<file path="config.mk">
export PLATFORM = ihp-sg13g2
export DESIGN_NAME = melody_player
export DESIGN_NICKNAME = d
export VERILOG_FILES = /design/src/rtl/melody_player.sv
export SDC_FILE = /design/constraint.sdc
export NUM_CORES = 1
export LEC_CHECK = 0
export CAP_MARGIN = 0
export CORE_MARGIN = 22
export CORE_UTILIZATION = 60
export CTS_CLUSTER_DIAMETER = 150
export DETAILED_ROUTE_END_ITERATION = 8
export DONT_BUFFER_PORTS = 1
export GPL_ROUTABILITY_DRIVEN = 0
export PLACE_DENSITY_LB_ADDON = 0.1
export SYNTH_ARGS = -nofsm -noshare
export SYNTH_HDL_FRONTEND = slang
export SYNTH_SLANG_ARGS = --single-unit
export TNS_END_PERCENT = 50
</file>
<file path="constraint.sdc">
create_clock -name clk -period 2.33 [get_ports clk]
set_clock_uncertainty 0.1 [all_clocks]
set_input_delay 0.1165 -clock clk [delete_from_list [all_inputs] [get_ports clk]]
set_output_delay 0.1165 -clock clk [all_outputs]
set_load 0.01 [all_outputs]
</file>
<file path="src/rtl/melody_player.sv">
// melody_player: steps a fixed ROM of (note, duration) pairs for the game sound effects, with a silent gap per step.
// Outputs update the cycle after play_req and are all registered; there is no backpressure, and stop/play_req act at once.
module melody_player #(
  parameter int CLK_FREQ   = 25_000_000,
  parameter int TICK_HZ    = 1000,
  parameter int UNIT_TICKS = 25,
  parameter int GAP_TICKS  = 5
) (
  input  logic       clk,
  input  logic       rst_n,
  input  logic       play_req,
  input  logic [1:0] melody_sel,
  input  logic       stop,
  output logic [3:0] note,
  output logic       note_en,
  output logic       busy,
  output logic       done
);

  localparam int TICK_CLKS = CLK_FREQ / TICK_HZ;
  localparam int TICK_W    = (TICK_CLKS > 1) ? $clog2(TICK_CLKS) : 1;
  localparam int DUR_W     = $clog2(15 * UNIT_TICKS + 1);

  typedef enum logic [1:0] {IDLE, SOUND, GAP} state_t;

  state_t             state;
  logic [TICK_W-1:0]  tick_cnt;
  logic [DUR_W-1:0]   dur_cnt;
  logic [2:0]         step;
  logic [1:0]         mel;
  logic [3:0]         cur_note;
  logic [3:0]         cur_dur;

  logic               tick_wrap;
  logic [DUR_W-1:0]   sound_last;
  logic [DUR_W-1:0]   gap_last;
  logic [7:0]         first_entry;
  logic [7:0]         next_entry;

  // Entry layout is {note, dur}; dur == 0 terminates the melody.
  function automatic logic [7:0] rom_entry(input logic [1:0] mel_i, input logic [2:0] step_i);
    logic [7:0] e;
    e = 8'h00;
    case ({mel_i, step_i})
      5'b00_000: e = 8'h82;
      5'b01_000: e = 8'h94;
      5'b01_001: e = 8'hA8;
      5'b10_000: e = 8'h14;
      5'b10_001: e = 8'h34;
      5'b10_010: e = 8'h54;
      5'b10_011: e = 8'h7C;
      5'b11_000: e = 8'h54;
      5'b11_001: e = 8'h44;
      5'b11_010: e = 8'h34;
      5'b11_011: e = 8'h24;
      5'b11_100: e = 8'h18;
      default:   e = 8'h00;
    endcase
    return e;
  endfunction

  assign tick_wrap   = (tick_cnt == TICK_W'(TICK_CLKS - 1));
  assign sound_last  = DUR_W'(int'(cur_dur) * UNIT_TICKS - GAP_TICKS - 1);
  assign gap_last    = DUR_W'(GAP_TICKS - 1);
  assign first_entry = rom_entry(melody_sel, 3'd0);
  assign next_entry  = rom_entry(mel, step + 3'd1);

  always_ff @(posedge clk or negedge rst_n) begin
    if (!rst_n) begin
      state    <= IDLE;
      tick_cnt <= '0;
      dur_cnt  <= '0;
      step     <= '0;
      mel      <= '0;
      cur_note <= '0;
      cur_dur  <= '0;
      note     <= '0;
      note_en  <= 1'b0;
      busy     <= 1'b0;
      done     <= 1'b0;
    end else if (stop) begin
      // Stop has priority over a simultaneous request; in IDLE this is a no-op.
      state    <= IDLE;
      tick_cnt <= '0;
      dur_cnt  <= '0;
      step     <= '0;
      note     <= '0;
      note_en  <= 1'b0;
      busy     <= 1'b0;
      done     <= 1'b0;
    end else if (play_req) begin
      state    <= SOUND;
      tick_cnt <= '0;
      dur_cnt  <= '0;
      step     <= '0;
      mel      <= melody_sel;
      cur_note <= first_entry[7:4];
      cur_dur  <= first_entry[3:0];
      note     <= first_entry[7:4];
      note_en  <= (first_entry[7:4] != 4'd0);
      busy     <= 1'b1;
      done     <= 1'b0;
    end else begin
      case (state)
        IDLE: begin
          done <= 1'b0;
        end
        SOUND: begin
          if (tick_wrap) begin
            tick_cnt <= '0;
            if (dur_cnt == sound_last) begin
              state   <= GAP;
              dur_cnt <= '0;
              note    <= '0;
              note_en <= 1'b0;
            end else begin
              dur_cnt <= dur_cnt + 1'b1;
            end
          end else begin
            tick_cnt <= tick_cnt + 1'b1;
          end
        end
        GAP: begin
          if (tick_wrap) begin
            tick_cnt <= '0;
            if (dur_cnt == gap_last) begin
              dur_cnt <= '0;
              if (step == 3'd7 || next_entry[3:0] == 4'd0) begin
                state <= IDLE;
                step  <= '0;
                busy  <= 1'b0;
                done  <= 1'b1;
              end else begin
                state    <= SOUND;
                step     <= step + 3'd1;
                cur_note <= next_entry[7:4];
                cur_dur  <= next_entry[3:0];
                note     <= next_entry[7:4];
                note_en  <= (next_entry[7:4] != 4'd0);
              end
            end else begin
              dur_cnt <= dur_cnt + 1'b1;
            end
          end else begin
            tick_cnt <= tick_cnt + 1'b1;
          end
        end
        default: begin
          state <= IDLE;
        end
      endcase
    end
  end

endmodule

</file>
<file path="ihp-sg13g2_excerpts/config.mk">
# From ihp-sg13g2/config.mk (excerpt)
# A value set with ?= is a default, which the design's own settings replace.
export DONT_USE_CELLS += \
sg13g2_lgcp_1 \
sg13g2_sighold \
sg13g2_slgcp_1 \
sg13g2_dfrbp_2
export MIN_ROUTING_LAYER    ?= Metal2
export MAX_ROUTING_LAYER    ?= Metal5
</file>
<file path="ihp-sg13g2_excerpts/tech.lef">
# From ihp-sg13g2/lef/sg13g2_tech.lef (excerpt)
LAYER Metal2
  TYPE ROUTING ;
  DIRECTION VERTICAL ;
  PITCH 0.48 ;
  WIDTH 0.20 ;
END Metal2
LAYER Metal3
  TYPE ROUTING ;
  DIRECTION HORIZONTAL ;
  PITCH 0.42 ;
  WIDTH 0.20 ;
END Metal3
LAYER Metal4
  TYPE ROUTING ;
  DIRECTION VERTICAL ;
  PITCH 0.48 ;
  WIDTH 0.20 ;
END Metal4
LAYER Metal5
  TYPE ROUTING ;
  DIRECTION HORIZONTAL ;
  PITCH 0.42 ;
  WIDTH 0.20 ;
END Metal5
# From ihp-sg13g2/lef/sg13g2_stdcell.lef (excerpt)
SITE CoreSite
  CLASS CORE ;
  SIZE 0.48 BY 3.78 ;
END CoreSite
</file>
<file path="ihp-sg13g2_excerpts/setRC.tcl">
# From ihp-sg13g2/setRC.tcl (excerpt)
# Resistance in kohm and capacitance in pF, per um of wire. Final timing uses extracted values instead.
set_layer_rc -layer Metal2 -resistance 2.53519E-03 -capacitance 1.69121E-04
set_layer_rc -layer Metal3 -resistance 1.54329E-03 -capacitance 1.82832E-04
set_layer_rc -layer Metal4 -resistance 6.31424E-04 -capacitance 1.66454E-04
set_layer_rc -layer Metal5 -resistance 6.84051E-04 -capacitance 8.57431E-05
set_wire_rc -signal -resistance 2.07259E-03 -capacitance 1.73072E-04
set_wire_rc -clock -resistance 2.48603E-03 -capacitance 1.44812E-04
</file>
<file path="ihp-sg13g2_excerpts/cells.lib">
/* Excerpt of the cell library that the flow read, with its values unchanged. It holds, for a
   selection of cell families, the type with the most instances after synthesis of run 1. It also
   covers part of the worst setup path after synthesis of run 1. Some of that path's arcs have their
   delay table, with only the index points near the path's slews and loads. Where several tables fit
   an arc's edges, the slowest sets its delay; tables that set no delay on this path are left out.
   Other cells, attributes and tables are omitted. */
/* ihp-sg13g2/lib/sg13g2_stdcell_typ_1p20V_25C.lib */
library (sg13g2_stdcell_typ_1p20V_25C) {
  delay_model : table_lookup;
  capacitive_load_unit (1,pf);
  leakage_power_unit : "1pW";
  time_unit : "1ns";
  voltage_unit : "1V";
  nom_temperature : 25;
  nom_voltage : 1.2;
  operating_conditions (sg13g2_stdcell_typ_1p20V_25C) {
    process : 1;
    temperature : 25;
    voltage : 1.2;
  }
  lu_table_template (TIMING_DELAY_7x7ds1) {
    variable_1 : input_net_transition;
    variable_2 : total_output_net_capacitance;
  }
  cell (sg13g2_buf_2) {
    area : 9.072;
    pin (X) {
      direction : "output";
      function : "A";
      max_capacitance : 0.6;
      timing () {
        related_pin : "A";
        timing_sense : positive_unate;
        timing_type : combinational;
        cell_rise (TIMING_DELAY_7x7ds1) {
          index_1 ("0.0966, 0.174");
          index_2 ("0.001, 0.0468");
          values ( \
            "0.0935084, 0.164723", \
            "0.117733, 0.190429" \
          );
        }
      }
    }
    pin (A) {
      direction : "input";
      capacitance : 0.00261926;
      rise_capacitance : 0.002663;
      fall_capacitance : 0.00257552;
    }
  }
  cell (sg13g2_dfrbpq_1) {
    area : 48.9888;
    cell_leakage_power : 510.516;
    pin (Q) {
      direction : "output";
      function : "IQ";
      max_capacitance : 0.3;
    }
    pin (CLK) {
      direction : "input";
      capacitance : 0.00276968;
      rise_capacitance : 0.00296935;
      fall_capacitance : 0.00253673;
    }
    pin (D) {
      direction : "input";
      capacitance : 0.00141962;
      rise_capacitance : 0.00140953;
      fall_capacitance : 0.00142972;
    }
    pin (RESET_B) {
      direction : "input";
      capacitance : 0.00508666;
      rise_capacitance : 0.00509659;
      fall_capacitance : 0.00507838;
    }
    ff (IQ,IQN) {
      clear : "RESET_B'";
      clocked_on : "CLK";
      next_state : "D";
    }
  }
  cell (sg13g2_mux2_1) {
    area : 18.144;
    pin (X) {
      direction : "output";
      function : "(!S*A0)+(S*A1)";
      max_capacitance : 0.3;
      timing () {
        related_pin : "S";
        timing_sense : negative_unate;
        timing_type : combinational;
        when : "(A0 * !A1)";
        cell_fall (TIMING_DELAY_7x7ds1) {
          index_1 ("0.0186, 0.0966, 0.174");
          index_2 ("0.001, 0.0234");
          values ( \
            "0.138607, 0.204684", \
            "0.171992, 0.237997", \
            "0.193266, 0.259153" \
          );
        }
      }
    }
    pin (A0) {
      direction : "input";
      capacitance : 0.00278055;
      rise_capacitance : 0.00282301;
      fall_capacitance : 0.00273808;
    }
    pin (A1) {
      direction : "input";
      capacitance : 0.00288461;
      rise_capacitance : 0.0029269;
      fall_capacitance : 0.00284232;
    }
    pin (S) {
      direction : "input";
      capacitance : 0.00505031;
      rise_capacitance : 0.00509659;
      fall_capacitance : 0.00500403;
    }
  }
  cell (sg13g2_nor2_1) {
    area : 7.2576;
    cell_leakage_power : 82.9235;
    pin (Y) {
      direction : "output";
      function : "!(A+B)";
      max_capacitance : 0.3;
    }
    pin (A) {
      direction : "input";
      capacitance : 0.00304068;
      rise_capacitance : 0.00301218;
      fall_capacitance : 0.00306918;
    }
    pin (B) {
      direction : "input";
      capacitance : 0.00291906;
      rise_capacitance : 0.00299277;
      fall_capacitance : 0.00284534;
    }
  }
  cell (sg13g2_nor4_1) {
    area : 10.8864;
    pin (Y) {
      direction : "output";
      function : "!(A+B+C+D)";
      max_capacitance : 0.3;
      timing () {
        related_pin : "C";
        timing_sense : negative_unate;
        timing_type : combinational;
        cell_rise (TIMING_DELAY_7x7ds1) {
          index_1 ("0.0186, 0.0966");
          index_2 ("0.001, 0.0234, 0.039");
          values ( \
            "0.0976314, 0.364548, 0.54786", \
            "0.121566, 0.390387, 0.574334" \
          );
        }
      }
    }
    pin (A) {
      direction : "input";
      capacitance : 0.00298675;
      rise_capacitance : 0.0029524;
      fall_capacitance : 0.00302109;
    }
    pin (B) {
      direction : "input";
      capacitance : 0.003003;
      rise_capacitance : 0.00299387;
      fall_capacitance : 0.00301212;
    }
    pin (C) {
      direction : "input";
      capacitance : 0.00297233;
      rise_capacitance : 0.00298617;
      fall_capacitance : 0.00295848;
    }
    pin (D) {
      direction : "input";
      capacitance : 0.00283259;
      rise_capacitance : 0.00292446;
      fall_capacitance : 0.00274073;
    }
  }
  cell (sg13g2_o21ai_1) {
    area : 9.072;
    cell_leakage_power : 126.64;
    pin (Y) {
      direction : "output";
      function : "!((A1+A2)*B1)";
      max_capacitance : 0.3;
    }
    pin (A1) {
      direction : "input";
      capacitance : 0.00337155;
      rise_capacitance : 0.00346418;
      fall_capacitance : 0.00327892;
    }
    pin (A2) {
      direction : "input";
      capacitance : 0.0033406;
      rise_capacitance : 0.00352754;
      fall_capacitance : 0.00315366;
    }
    pin (B1) {
      direction : "input";
      capacitance : 0.00320963;
      rise_capacitance : 0.00329962;
      fall_capacitance : 0.00311964;
    }
  }
  cell (sg13g2_or4_1) {
    area : 14.5152;
    pin (X) {
      direction : "output";
      function : "(A+B+C+D)";
      max_capacitance : 0.3;
      timing () {
        related_pin : "C";
        timing_sense : positive_unate;
        timing_type : combinational;
        cell_fall (TIMING_DELAY_7x7ds1) {
          index_1 ("0.0186, 0.0966");
          index_2 ("0.001, 0.0234, 0.039");
          values ( \
            "0.166238, 0.252877, 0.294672", \
            "0.191865, 0.279143, 0.320768" \
          );
        }
      }
    }
    pin (A) {
      direction : "input";
      capacitance : 0.00258785;
      rise_capacitance : 0.00260102;
      fall_capacitance : 0.00257468;
    }
    pin (B) {
      direction : "input";
      capacitance : 0.00249715;
      rise_capacitance : 0.00253225;
      fall_capacitance : 0.00246206;
    }
    pin (C) {
      direction : "input";
      capacitance : 0.00246439;
      rise_capacitance : 0.00251537;
      fall_capacitance : 0.00241342;
    }
    pin (D) {
      direction : "input";
      capacitance : 0.00238229;
      rise_capacitance : 0.00248657;
      fall_capacitance : 0.00227801;
    }
  }
  cell (sg13g2_xnor2_1) {
    area : 14.5152;
    pin (Y) {
      direction : "output";
      function : "!(A^B)";
      max_capacitance : 0.3;
      timing () {
        related_pin : "B";
        timing_sense : positive_unate;
        timing_type : combinational;
        when : "A";
        cell_fall (TIMING_DELAY_7x7ds1) {
          index_1 ("0.0186, 0.0966, 0.174");
          index_2 ("0.001, 0.0234");
          values ( \
            "0.0719399, 0.16319", \
            "0.103958, 0.197621", \
            "0.124748, 0.219568" \
          );
        }
      }
    }
    pin (A) {
      direction : "input";
      capacitance : 0.00562179;
      rise_capacitance : 0.00565498;
      fall_capacitance : 0.0055886;
    }
    pin (B) {
      direction : "input";
      capacitance : 0.00508831;
      rise_capacitance : 0.00510961;
      fall_capacitance : 0.00506701;
    }
  }
}
</file>
### The excerpt's cells in the synthesized netlist of run 1

Instances and area
* dfrbpq_1: count 41, area of all instances 2008.5 µm²
* nor2_1: count 37, area of all instances 268.5 µm²
* o21ai_1: count 25, area of all instances 226.8 µm²
* nor4_1: count 13, area of all instances 141.5 µm²
* mux2_1: count 9, area of all instances 163.3 µm²
* xnor2_1: count 9, area of all instances 130.6 µm²
* buf_2: count 3, area of all instances 27.2 µm²
* or4_1: count 2, area of all instances 29.0 µm²
* other types (25): count 180, area of all instances 1799.7 µm²
* all cells: count 319, area of all instances 4795.3 µm²

### Worst setup path after synthesis of run 1, arc by arc

OpenSTA, ideal clock, no wires.

* path kind: flip-flop to flip-flop
* launch clock arrival: 0.0000 ns

Arcs
* dfrbpq_1: timing arc CLK -> Q, edges rise -> fall, input transition 0.0000 ns, fanout 1, output load 0.0084 pF, cell delay 0.1635 ns
* buf_8: timing arc A -> X, edges fall -> fall, input transition 0.0358 ns, fanout 9, output load 0.0267 pF, cell delay 0.0803 ns
* xnor2_1: timing arc B -> Y, edges fall -> fall, input transition 0.0261 ns, fanout 3, output load 0.0113 pF, cell delay 0.1169 ns
* nor4_1: timing arc C -> Y, edges fall -> rise, input transition 0.0901 ns, fanout 1, output load 0.0029 pF, cell delay 0.1428 ns
* a221oi_1: timing arc C1 -> Y, edges rise -> fall, input transition 0.1172 ns, fanout 3, output load 0.0076 pF, cell delay 0.0770 ns
* or4_1: timing arc C -> X, edges fall -> fall, input transition 0.0960 ns, fanout 2, output load 0.0060 pF, cell delay 0.2110 ns
* a221oi_1: timing arc A2 -> Y, edges fall -> rise, input transition 0.0516 ns, fanout 1, output load 0.0027 pF, cell delay 0.1463 ns
* buf_2: timing arc A -> X, edges rise -> rise, input transition 0.1042 ns, fanout 5, output load 0.0239 pF, cell delay 0.1316 ns
* mux2_1: timing arc S -> X, edges rise -> fall, input transition 0.0618 ns, fanout 1, output load 0.0014 pF, cell delay 0.1584 ns

* arrival: 1.2277 ns
* data required time: 2.1081 ns
* slack: 0.8804 ns

==> metrics.csv, run 1 <==
stage,metric,value,unit
synth,"count leader, synth",dfrbpq_1,
detailed_routing,Residual DRC,0,
timing,RSZ-0062 raised after global routing,false,
global_route,number of global-route vias before repair,2194,
global_route,first-pass GRT wire length,12700,µm
timing,Fin. Hold Viols,0,
critical_path,Worst Path Required,2.34,ns
clock_network,TritonCTS Buffers,9,
synth,"Cell Area, Synth",4800,µm²
detailed_routing,Detail Route Antenna Nets,0,
synth,Syn Area/Cell,15.0,µm²
clock_network,CTS tree,done,
clock_network,Sink Count,41,
timing,final setup vio count,0,
critical_path,Max stage delay on crit path,0.40,ns
synth,post-synthesis mux area share,4.20,%
global_route,initial antenna violation count,0,
critical_path,maximum fanout along the worst path,7,
timing,Achievable Freq,0.542,GHz
timing,final slew viol count,0,
synth,Compound-Gate Fraction of Synth Area,14.4,%
floorplanning,number of core rows,23,
run_status,status,finished clean,
critical_path,critical path capture point type,flip-flop,
synth,post-synth cell types,33,
critical_path,RR Startpoint,cur_dur[2],
final_layout,Finished Core Util,65.4,%
critical_path,WP depth,6,
synth,Syn Nets,325,
detailed_routing,vias,2361,
global_route,pin count of the biggest net entering global routing,42,
place,post-DP HPWL,5840,µm
critical_path,FF-to-FF setup slack,0.49,ns
synth,"area leader, netlist",dfrbpq_1,
critical_path,crit path capture,note[2],
floorplanning,die width,133,µm
critical_path,CP bufs+invs,1,
critical_path,CP top delay family,multiplexers,
detailed_routing,drt first-iter violations,155,
final_layout,Layout area overhead,5.86,%
place,port buffer count,0,
synth,largest family of logic cells by synthesized area,simple AND/OR/NAND/NOR gates,
detailed_routing,DR WL/cell,23.9,µm
final_layout,layout cell share with drive strength beyond 1,4.01,%
synth,XOR/XNOR Fraction of Synth Area,5.75,%
timing,setup TNS,0,ns
critical_path,Crit path top cell by count,mux2_1,
synth,share of the synthesized area in the top cell type,41.9,%
clock_network,post-CTS resize count,0,
synth,Cells after Synth,319,
place,Placement Cell Area,4760,µm²
timing,period utilization,79.2,%
critical_path,worst-path cell chain,buf_1 > mux4_1 > mux2_1 > or4_1 > a221oi_1 > mux2_1,
synth,most common library cells after synthesis,"dfrbpq_1 (41), nor2_1 (37), o21ai_1 (25)",
final_layout,final non-filler cell area,5080,µm²
floorplanning,initial core utilization,61.8,%
timing,max-fanout violation count,0,
timing,relative slew slack,82.8,%
power_and_ir_drop,worst-case vdd ir drop,3.79,mV
detailed_routing,vias per inst,6.77,
synth,Synth warnings,1,
final_layout,Layout Nets,350,
detailed_routing,Metal2 WL,4290,µm
min_path,worst hold path class,input pin to flip-flop,
global_route,GRT overflow,0,
final_layout,# diodes,0,
critical_path,Critical Path Start,cur_dur[2],
critical_path,worst r2r dst,note[2],
critical_path,Reg2Reg Depth,6,
detailed_routing,router iterations before antenna repair,4,
synth,register area share after synthesis,41.9,%
critical_path,crit path launch type,flip-flop,
synth,simple-gate share of the synthesized area,28.7,%
power_and_ir_drop,pwr/cell area,286,nW/µm²
detailed_routing,Metal4 Wirelength,340,µm
critical_path,critical path class,flip-flop to flip-flop,
timing,Slew @ Worst Pin,0.430,ns
clock_network,htree depth,3,
power_and_ir_drop,Final Power,0.00145,W
detailed_routing,Post-Route WL,8330,µm
synth,top_reg_cell synth,dfrbpq_1,
critical_path,CP arrival,1.86,ns
final_layout,Filler Cell Count,385,
clock_network,Max clock buf depth,2,
floorplanning,Boundary Pins,13,
synth,#FFs+latches synth,41,
detailed_routing,Metal3 wire length,3700,µm
floorplanning,core outline area,7760,µm²
clock_network,worst-skew pair later-pin latency,0.23,ns
critical_path,highest-delay cell along the critical path,a221oi_1,
global_route,GRT Total Usage,6.35,%
clock_network,Setup Buffers After CTS,0,
synth,ranking of synthesized cells by area,"dfrbpq_1 (42%), nor2_1 (5.6%), o21ai_1 (4.7%), a21oi_1 (3.8%), a21o_1 (3.4%)",
timing,fin crit period,1.84,ns
floorplanning,Well Taps,0,
floorplanning,Die ar.,17800,µm²
floorplanning,die extent in y,133,µm
clock_network,Root Driver,buf_4,
power_and_ir_drop,Pleak,190,nW
clock_network,clock slew seen by the registers of the worst setup and hold paths,0.05,ns
flow_run,Max Cap Viol,0,
-- layer usage --
layer | global-route usage, % | share of wire, % | up-vias
Metal4 | 0 | 4.1 | 0
Metal1 | - | - | 1205
Metal2 | 16.5 | 51 | 1088
Metal3 | 9.73 | 44 | 68
Metal5 | 0 | 0 | -
-- cell usage in the layout (no fill, tap or decap), types with 2 or more instances in the layout --
cell / count
a21o_1: 13
a21oi_1: 20
a221oi_1: 5
a22oi_1: 4
and2_1: 8
and3_1: 3
and4_1: 2
buf_1: 22
buf_4: 9
dfrbpq_1: 41
dlygate4sd3_1: 6
inv_1: 25
mux2_1: 9
nand2_1: 20
nand2b_1: 10
nand3_1: 13
nand4_1: 8
nor2_1: 37
nor2_2: 2
nor2b_1: 8
nor3_1: 10
nor3_2: 2
nor4_1: 13
o21ai_1: 25
or2_1: 6
or3_1: 4
or4_1: 2
xnor2_1: 9
xor2_1: 10
-- worst min-delay path by stage --
stage                             start      end  slack, ns  cells past startpoint
after global placement            rst_n     busy       0.13                      0
after CTS                 melody_sel[0]  note[2]     0.0006                      3
after global routing           play_req  note[0]       0.01                      3
after floorplan                   rst_n     busy       0.11                      0
final                          play_req  note[0]       0.01                      3
after detailed placement          rst_n     busy       0.13                      0
-- power breakdown --
| part | switching [W] | internal [W] | total (W) |
|---|---|---|---|
| Clock | 0.000167 | 0.000151 | 0.000318 |
| Combinational | 0.0000813 | 0.0000588 | 0.000140 |
| Sequential | 0.0000160 | 0.000976 | 0.000992 |
| Total | 0.000265 | 0.00119 | 0.00145 |
-- state kept, by name, indices dropped and copies added, names as in the netlist --
| name | count |
|---|---|
| busy | 1 |
| step | 3 |
| note_en | 1 |
| done | 1 |
| cur_dur | 3 |
| state | 2 |
| note | 4 |
| tick_cnt | 15 |
| mel | 2 |
| dur_cnt | 9 |
-- what timing repair did --
| item | CTS | global route |
|---|---|---|
| hold endpoints to repair | 53 | 2 |
| setup endpoints to repair | 0 | 0 |
| hold buffers | 4 | 2 |
-- worst register-to-register path: stages (launching register included) --
cell and delay [ns]:
dfrbpq_1 0.23, buf_1 0.17, mux4_1 0.26, mux2_1 0.15
or4_1 0.18, a221oi_1 0.40, mux2_1 0.24
-- per-stage QoR --
step / hold slack [ns] / setup WS (ns) / instances
floorplan: 0.112 / 0.880 / 319
global placement: 0.130 / 0.560 / 320
detailed placement: 0.132 / 0.494 / 320
CTS: 0.000604 / 0.475 / 340
global route: 0.00959 / 0.366 / 349
finish: 0.0149 / 0.485 / 349
-- cell type report --
type                       instances  area, µm²  share of cell area (%)
clock buffer                       9        131                    2.57
timing repair buffer              28        258                    5.08
sequential                        41       2010                    39.6
inverter                          18       98.0                    1.93
multi-input combinational        246       2540                    50.1
clock inverter                     7       38.1                   0.751
-- kinds of logic after synthesis --
kind of cell,Yosys count
AO/OA/AOI/OAI,67
XOR/XNOR,19
buffers and inverters,32
flip-flops,41
multiplexers,10
AND/OR/NAND/NOR,150
(Power assumes the default switching activity.)
==> run 2, diff against run 1 <==
- ABC_AREA: not set -> 1
- clock period: 2.33 -> 1.8 ns (I/O delays scaled with it)
==> metrics.csv, run 2 <==
stage,metric,value,unit,change
detailed_routing,Post-Route WL,8250,µm,-0.97%
clock_network,Sink Count,41,,unchanged
clock_network,htree depth,3,,unchanged
critical_path,RR Startpoint,tick_cnt[0],,
critical_path,maximum fanout along the worst path,7,,unchanged
critical_path,worst-path cell chain,dlygate4sd3_1 > inv_1 > nor2_1 > nand2_1 > dlygate4sd3_1 > o21ai_1 > dlygate4sd3_1,,
final_layout,# diodes,0,,unchanged
floorplanning,die width,131,µm,-1.9%
timing,Fin. Hold Viols,0,,unchanged
critical_path,worst r2r dst,dur_cnt[2],,
critical_path,CP arrival,1.74,ns,-0.12 ns
critical_path,critical path class,input pin to flip-flop,,
clock_network,worst-skew pair later-pin latency,0.23,ns,about the same
detailed_routing,vias per inst,6.30,,-6.9%
critical_path,Critical Path Start,play_req,,
critical_path,Crit path top cell by count,dlygate4sd3_1,,
floorplanning,initial core utilization,63.1,%,+1.3 points
final_layout,Biggest register,tick_cnt,,
timing,fin crit period,1.73,ns,
synth,ranking of synthesized cells by area,"dfrbpq_1 (44%), nand2_1 (13%), nor2_1 (6.2%), o21ai_1 (5.8%), inv_1 (4.9%)",,
floorplanning,Die ar.,17100,µm²,-3.7%
detailed_routing,drt first-iter violations,106,,-32%
detailed_routing,Detail Route Antenna Nets,0,,unchanged
place,post-DP HPWL,5860,µm,+0.36%
min_path,worst hold path class,input pin to flip-flop,,
place,pre-CTS setup slack,0.213,ns,-0.281 ns
place,port buffer count,0,,unchanged
power_and_ir_drop,Pleak,157,nW,-17%
power_and_ir_drop,worst-case vdd ir drop,3.39,mV,-10%
final_layout,layout cell share with drive strength beyond 1,6.28,%,+2.3 points
global_route,pin count of the biggest net entering global routing,42,,unchanged
timing,Slew @ Worst Pin,0.414,ns,-0.0160 ns
floorplanning,Well Taps,0,,unchanged
final_layout,Largest register FFs,15,,unchanged
critical_path,highest-delay cell along the critical path,dlygate4sd3_1,,
synth,"count leader, synth",nand2_1,,
flow_run,Max Cap Viol,0,,unchanged
synth,most common library cells after synthesis,"nand2_1 (80), dfrbpq_1 (41), inv_1 (41)",,
global_route,initial antenna violation count,0,,unchanged
critical_path,crit path launch type,input pin,,
synth,share of the synthesized area in the top cell type,44.3,%,+2.4 points
critical_path,crit path capture,mel[0],,
floorplanning,Boundary Pins,13,,unchanged
global_route,first-pass GRT wire length,13400,µm,+5.7%
critical_path,Max stage delay on crit path,0.43,ns,+0.03 ns
detailed_routing,Residual DRC,0,,unchanged
critical_path,FF-to-FF setup slack,0.16,ns,-0.33 ns
final_layout,most frequent cells in the layout,"nand2_1 (80), inv_1 (48), dfrbpq_1 (41)",,
critical_path,Reg2Reg Depth,9,,+3
synth,"Cell Area, Synth",4530,µm²,-5.4%
detailed_routing,vias,2407,,+1.9%
timing,final worst slack,0.0743,ns,-0.411 ns
timing,final setup vio count,0,,unchanged
synth,Synth warnings,1,,unchanged
final_layout,largest registers,"tick_cnt x15, dur_cnt x9, note x4",,
clock_network,Root Driver,buf_4,,
synth,post-synth cell types,24,,-27%
timing,Achievable Freq,0.579,GHz,
timing,RSZ-0062 raised after global routing,false,,
run_status,status,finished clean,,
global_route,number of global-route vias before repair,2325,,+6.0%
critical_path,CP top delay family,buffers and inverters,,
timing,relative slew slack,83.5,%,+0.64 points
detailed_routing,router iterations before antenna repair,4,,unchanged
timing,max-fanout violation count,0,,unchanged
critical_path,WP depth,7,,+1
floorplanning,die extent in y,131,µm,-1.9%
synth,top_reg_cell synth,dfrbpq_1,,
final_layout,Layout area overhead,8.88,%,
synth,#FFs+latches synth,41,,unchanged
clock_network,TritonCTS Buffers,9,,unchanged
detailed_routing,DR WL/cell,21.6,µm,-9.5%
timing,final slew viol count,0,,unchanged
critical_path,CP bufs+invs,4,,+3
timing,period utilization,95.9,%,
power_and_ir_drop,pwr/cell area,416,nW/µm²,+46%
synth,Cells after Synth,346,,+8.5%
clock_network,Setup Buffers After CTS,0,,unchanged
synth,Syn Area/Cell,13.1,µm²,-13%
synth,"area leader, netlist",dfrbpq_1,,
global_route,GRT overflow,0,,unchanged
critical_path,critical path capture point type,flip-flop,,
critical_path,Worst Path Required,1.81,ns,-0.53 ns
clock_network,clock slew seen by the registers of the worst setup and hold paths,0.05,ns,about the same
clock_network,CTS tree,done,,
global_route,GRT Total Usage,6.62,%,+0.27 points
synth,register area share after synthesis,44.3,%,+2.4 points
floorplanning,number of core rows,22,,-4.3%
timing,setup TNS,0,ns,unchanged
floorplanning,core outline area,7190,µm²,-7.4%
synth,Syn Nets,352,,+8.3%
clock_network,Max clock buf depth,2,,unchanged
final_layout,Layout Nets,383,,+9.4%
final_layout,"commonest non-fill, non-tap cell in the layout",nand2_1,,
-- run 2: worst register-to-register path: cells and delay by family, from the launching register on --
family,cells,stage delay [ns]
flops,1,0.24
simple gates,7,0.94
compound gates,1,0.05
buf+inv,1,0.18
-- run 2: per-stage QoR --
step | power, W | area [µm²] | std cells | utilization (%) | hold WS (ns)
floorplan | 0.00155 | 4530 | 346 | - | 0.0870
global placement | 0.00161 | 4550 | 349 | 63.4 | 0.0942
detailed placement | 0.00162 | 4550 | 349 | 63.4 | 0.104
CTS | 0.00205 | 4890 | 375 | 68.0 | 0.00739
global route | 0.00213 | 4940 | 382 | 68.7 | 0.0102
finish | 0.00205 | 4940 | 382 | 68.7 | 0.0114
-- run 2: worst min-delay path by stage --
| stage | startpoint | to | slack (ns) | cells after the start |
|---|---|---|---|---|
| 3_5_place_dp | rst_n | cur_dur[2] | 0.10 | 0 |
| 6_report | melody_sel[0] | cur_dur[1] | 0.01 | 3 |
| 2_1_floorplan | rst_n | busy | 0.09 | 0 |
| 4_1_cts | melody_sel[0] | cur_dur[1] | 0.007 | 3 |
| 3_3_place_gp | melody_sel[0] | mel[0] | 0.09 | 2 |
| 5_1_grt | melody_sel[0] | cur_dur[1] | 0.01 | 3 |
-- run 2: area by class of cell --
class                      instances  area, µm²
sequential                        41       2010
timing repair buffer              22        252
inverter                          43        238
clock inverter                     7       38.1
fill                             384       2250
clock buffer                       9        131
multi-input combinational        260       2270
-- run 2: power by group --
part / internal, W / total, W / switching, W
combinational: 0.000102 / 0.000279 / 0.000177
sequential: 0.00131 / 0.00136 / 0.0000548
clock: 0.000195 / 0.000414 / 0.000218
-- run 2: what timing repair did --
| item | CTS | global route |
|---|---|---|
| endpoints found under the hold margin | 51 | 0 |
| setup endpoints to repair | 0 | 0 |
| resized for setup | 0 | 0 |
| hold buffers | 10 | 0 |
-- run 2: cell families after synthesis --
logic type             share of synthesized area (%)
AND/OR/NAND/NOR                                 36.4
buffers and inverters                           5.64
XOR/XNOR                                        2.88
AO/OA/AOI/OAI                                   10.8
flip-flops                                      44.3
-- run 2: per-layer routing --
layer	global-route usage, %	wire [µm]	vias to the layer above
Metal2	16.9	4130	1100
Metal4	0.0809	352	2
Metal3	10.3	3750	64
Metal5	0	12	-
Metal1	-	-	1241
==> run 3, diff against run 2 <==
- ABC_AREA: 1 -> 0
==> metrics.csv, run 3 (synthesis gave the netlist of run 1 again) <==
stage,metric,value,unit,change
run_status,status,finished clean,,
final_layout,Largest register FFs,15,,unchanged
detailed_routing,Metal2 WL,4460,µm,+7.9%
global_route,initial antenna violation count,0,,unchanged
place,post-DP HPWL,6000,µm,+2.4%
floorplanning,number of core rows,23,,+4.5%
power_and_ir_drop,worst-case vdd ir drop,3.31,mV,-2.5%
clock_network,Sink Count,41,,unchanged
timing,setup TNS,0,ns,unchanged
final_layout,multi-input gate area in the final layout,2550,µm²,+13%
clock_network,CTS tree,done,,
clock_network,Root Driver,buf_4,,
global_route,GRT overflow,0,,unchanged
clock_network,worst-skew pair later-pin latency,0.23,ns,about the same
timing,Achievable Freq,0.596,GHz,+2.8%
timing,max-fanout violation count,0,,unchanged
timing,final setup vio count,0,,unchanged
global_route,first-pass GRT wire length,13600,µm,+1.4%
floorplanning,core outline area,7760,µm²,+8.0%
detailed_routing,Residual DRC,0,,unchanged
critical_path,Worst Path Required,1.81,ns,about the same
global_route,GRT Total Usage,6.66,%,+0.042 points
power_and_ir_drop,Pleak,179,nW,+14%
timing,fin crit period,1.68,ns,-0.0474 ns
detailed_routing,Detail Route Antenna Nets,0,,unchanged
detailed_routing,Metal4 Wirelength,342,µm,-2.8%
detailed_routing,Metal3 wire length,3730,µm,-0.56%
final_layout,largest registers,"tick_cnt x15, dur_cnt x9, note x4",,
critical_path,CP arrival,1.69,ns,-0.05 ns
final_layout,"commonest non-fill, non-tap cell in the layout",dfrbpq_1,,
final_layout,Biggest register,tick_cnt,,
floorplanning,Die ar.,17800,µm²,+3.8%
timing,Slew @ Worst Pin,0.370,ns,-0.0446 ns
detailed_routing,router iterations before antenna repair,4,,unchanged
detailed_routing,DR WL/cell,24.0,µm,+11%
final_layout,Layout Nets,356,,-7.0%
timing,final slew viol count,0,,unchanged
timing,period utilization,93.2,%,-2.6 points
power_and_ir_drop,pwr/cell area,367,nW/µm²,-12%
detailed_routing,vias per inst,6.69,,+6.1%
detailed_routing,vias,2374,,-1.4%
final_layout,Layout area overhead,7.26,%,
min_path,worst hold path class,input pin to flip-flop,,
final_layout,most frequent cells in the layout,"dfrbpq_1 (41), nor2_1 (37), inv_1 (25), o21ai_1 (25), buf_1 (25)",,
floorplanning,die width,133,µm,+1.9%
critical_path,critical path capture point type,flip-flop,,
place,port buffer count,0,,unchanged
clock_network,TritonCTS Buffers,9,,unchanged
final_layout,# diodes,0,,unchanged
flow_run,Max Cap Viol,0,,unchanged
global_route,pin count of the biggest net entering global routing,42,,unchanged
detailed_routing,drt first-iter violations,196,,+85%
floorplanning,initial core utilization,61.8,%,-1.3 points
timing,RSZ-0062 raised after global routing,false,,
global_route,number of global-route vias before repair,2337,,+0.52%
final_layout,Filler Cell Count,413,,+7.6%
detailed_routing,Post-Route WL,8530,µm,+3.4%
floorplanning,die extent in y,133,µm,+1.9%
critical_path,critical path class,flip-flop to flip-flop,,
final_layout,layout cell share with drive strength beyond 1,4.79,%,-1.5 points
timing,Fin. Hold Viols,0,,unchanged
clock_network,Setup Buffers After CTS,0,,unchanged
clock_network,clock slew seen by the registers of the worst setup and hold paths,0.05,ns,about the same
clock_network,htree depth,3,,unchanged
floorplanning,Boundary Pins,13,,unchanged
critical_path,maximum fanout along the worst path,6,,-1
critical_path,crit path launch type,flip-flop,,
floorplanning,Well Taps,0,,unchanged
final_layout,Layout Cells excl Fill,355,,-7.1%
clock_network,Max clock buf depth,2,,unchanged
final_layout,Finished Core Util,66.3,%,-2.4 points
final_layout,FF+latch area,2010,µm²,unchanged
timing,relative slew slack,85.3,%,+1.8 points
place,placed cell count,325,,-6.9%
run 3: critical path, stage by stage, from the launching register on:
cell and delay, ns:
dfrbpq_1 0.27, buf_1 0.16, nand3b_1 0.10, a21oi_1 0.04, nor4_1 0.34, or4_1 0.22, a221oi_1 0.08, buf_2 0.13
mux2_1 0.13
run 3: final cells by class:
class	instances	share of cell area, %
multi-input combinational	246	49.7
timing repair buffer	34	6.10
clock buffer	9	2.54
inverter	18	1.90
clock inverter	7	0.741
sequential	41	39.0
run 3: path summary, 6_finish.rpt:
| check | startpoint | to | slack [ns] | cells after the start |
|---|---|---|---|---|
| max | cur_dur[2] | note[0] | 0.12 | 8 |
| min | play_req | state[1] | 0.01 | 2 |
| min in group asynchronous | rst_n | dur_cnt[6] | 0.43 | 2 |
| min reg2reg | step[2] | step[2] | 0.23 | 1 |
| max in group asynchronous | rst_n | tick_cnt[8] | 0.59 | 4 |
| max reg2reg | cur_dur[2] | note[0] | 0.12 | 8 |
run 3: timing repair:
| item | in CTS | in global routing |
|---|---|---|
| gates resized for setup | 0 | 3 |
| setup endpoints to repair | 0 | 11 |
| endpoints found under the hold margin | 55 | 0 |
| hold buffers | 7 | 0 |
run 3: routing by layer:
metal	GRT usage (%)	part of all wire, %
Metal5	0	0
Metal4	0	4.0
Metal3	9.91	44
Metal2	17.7	52
run 3: stage by stage:
stage                     power (W)  worst slack, ns  hold WS, ns  area, µm²
after CTS                   0.00189           0.0612      0.00169       5080
after global routing        0.00195          0.00409      0.00782       5140
final                       0.00189            0.122       0.0136       5140
after global placement      0.00146            0.144        0.104       4800
after detailed placement    0.00146           0.0758        0.105       4800
after floorplan             0.00143            0.350       0.0856       4800
run 3: power by group:
group	internal, W	switching (W)
clock network	0.000195	0.000219
logic	0.0000795	0.000105
registers	0.00126	0.0000243
total	0.00154	0.000349
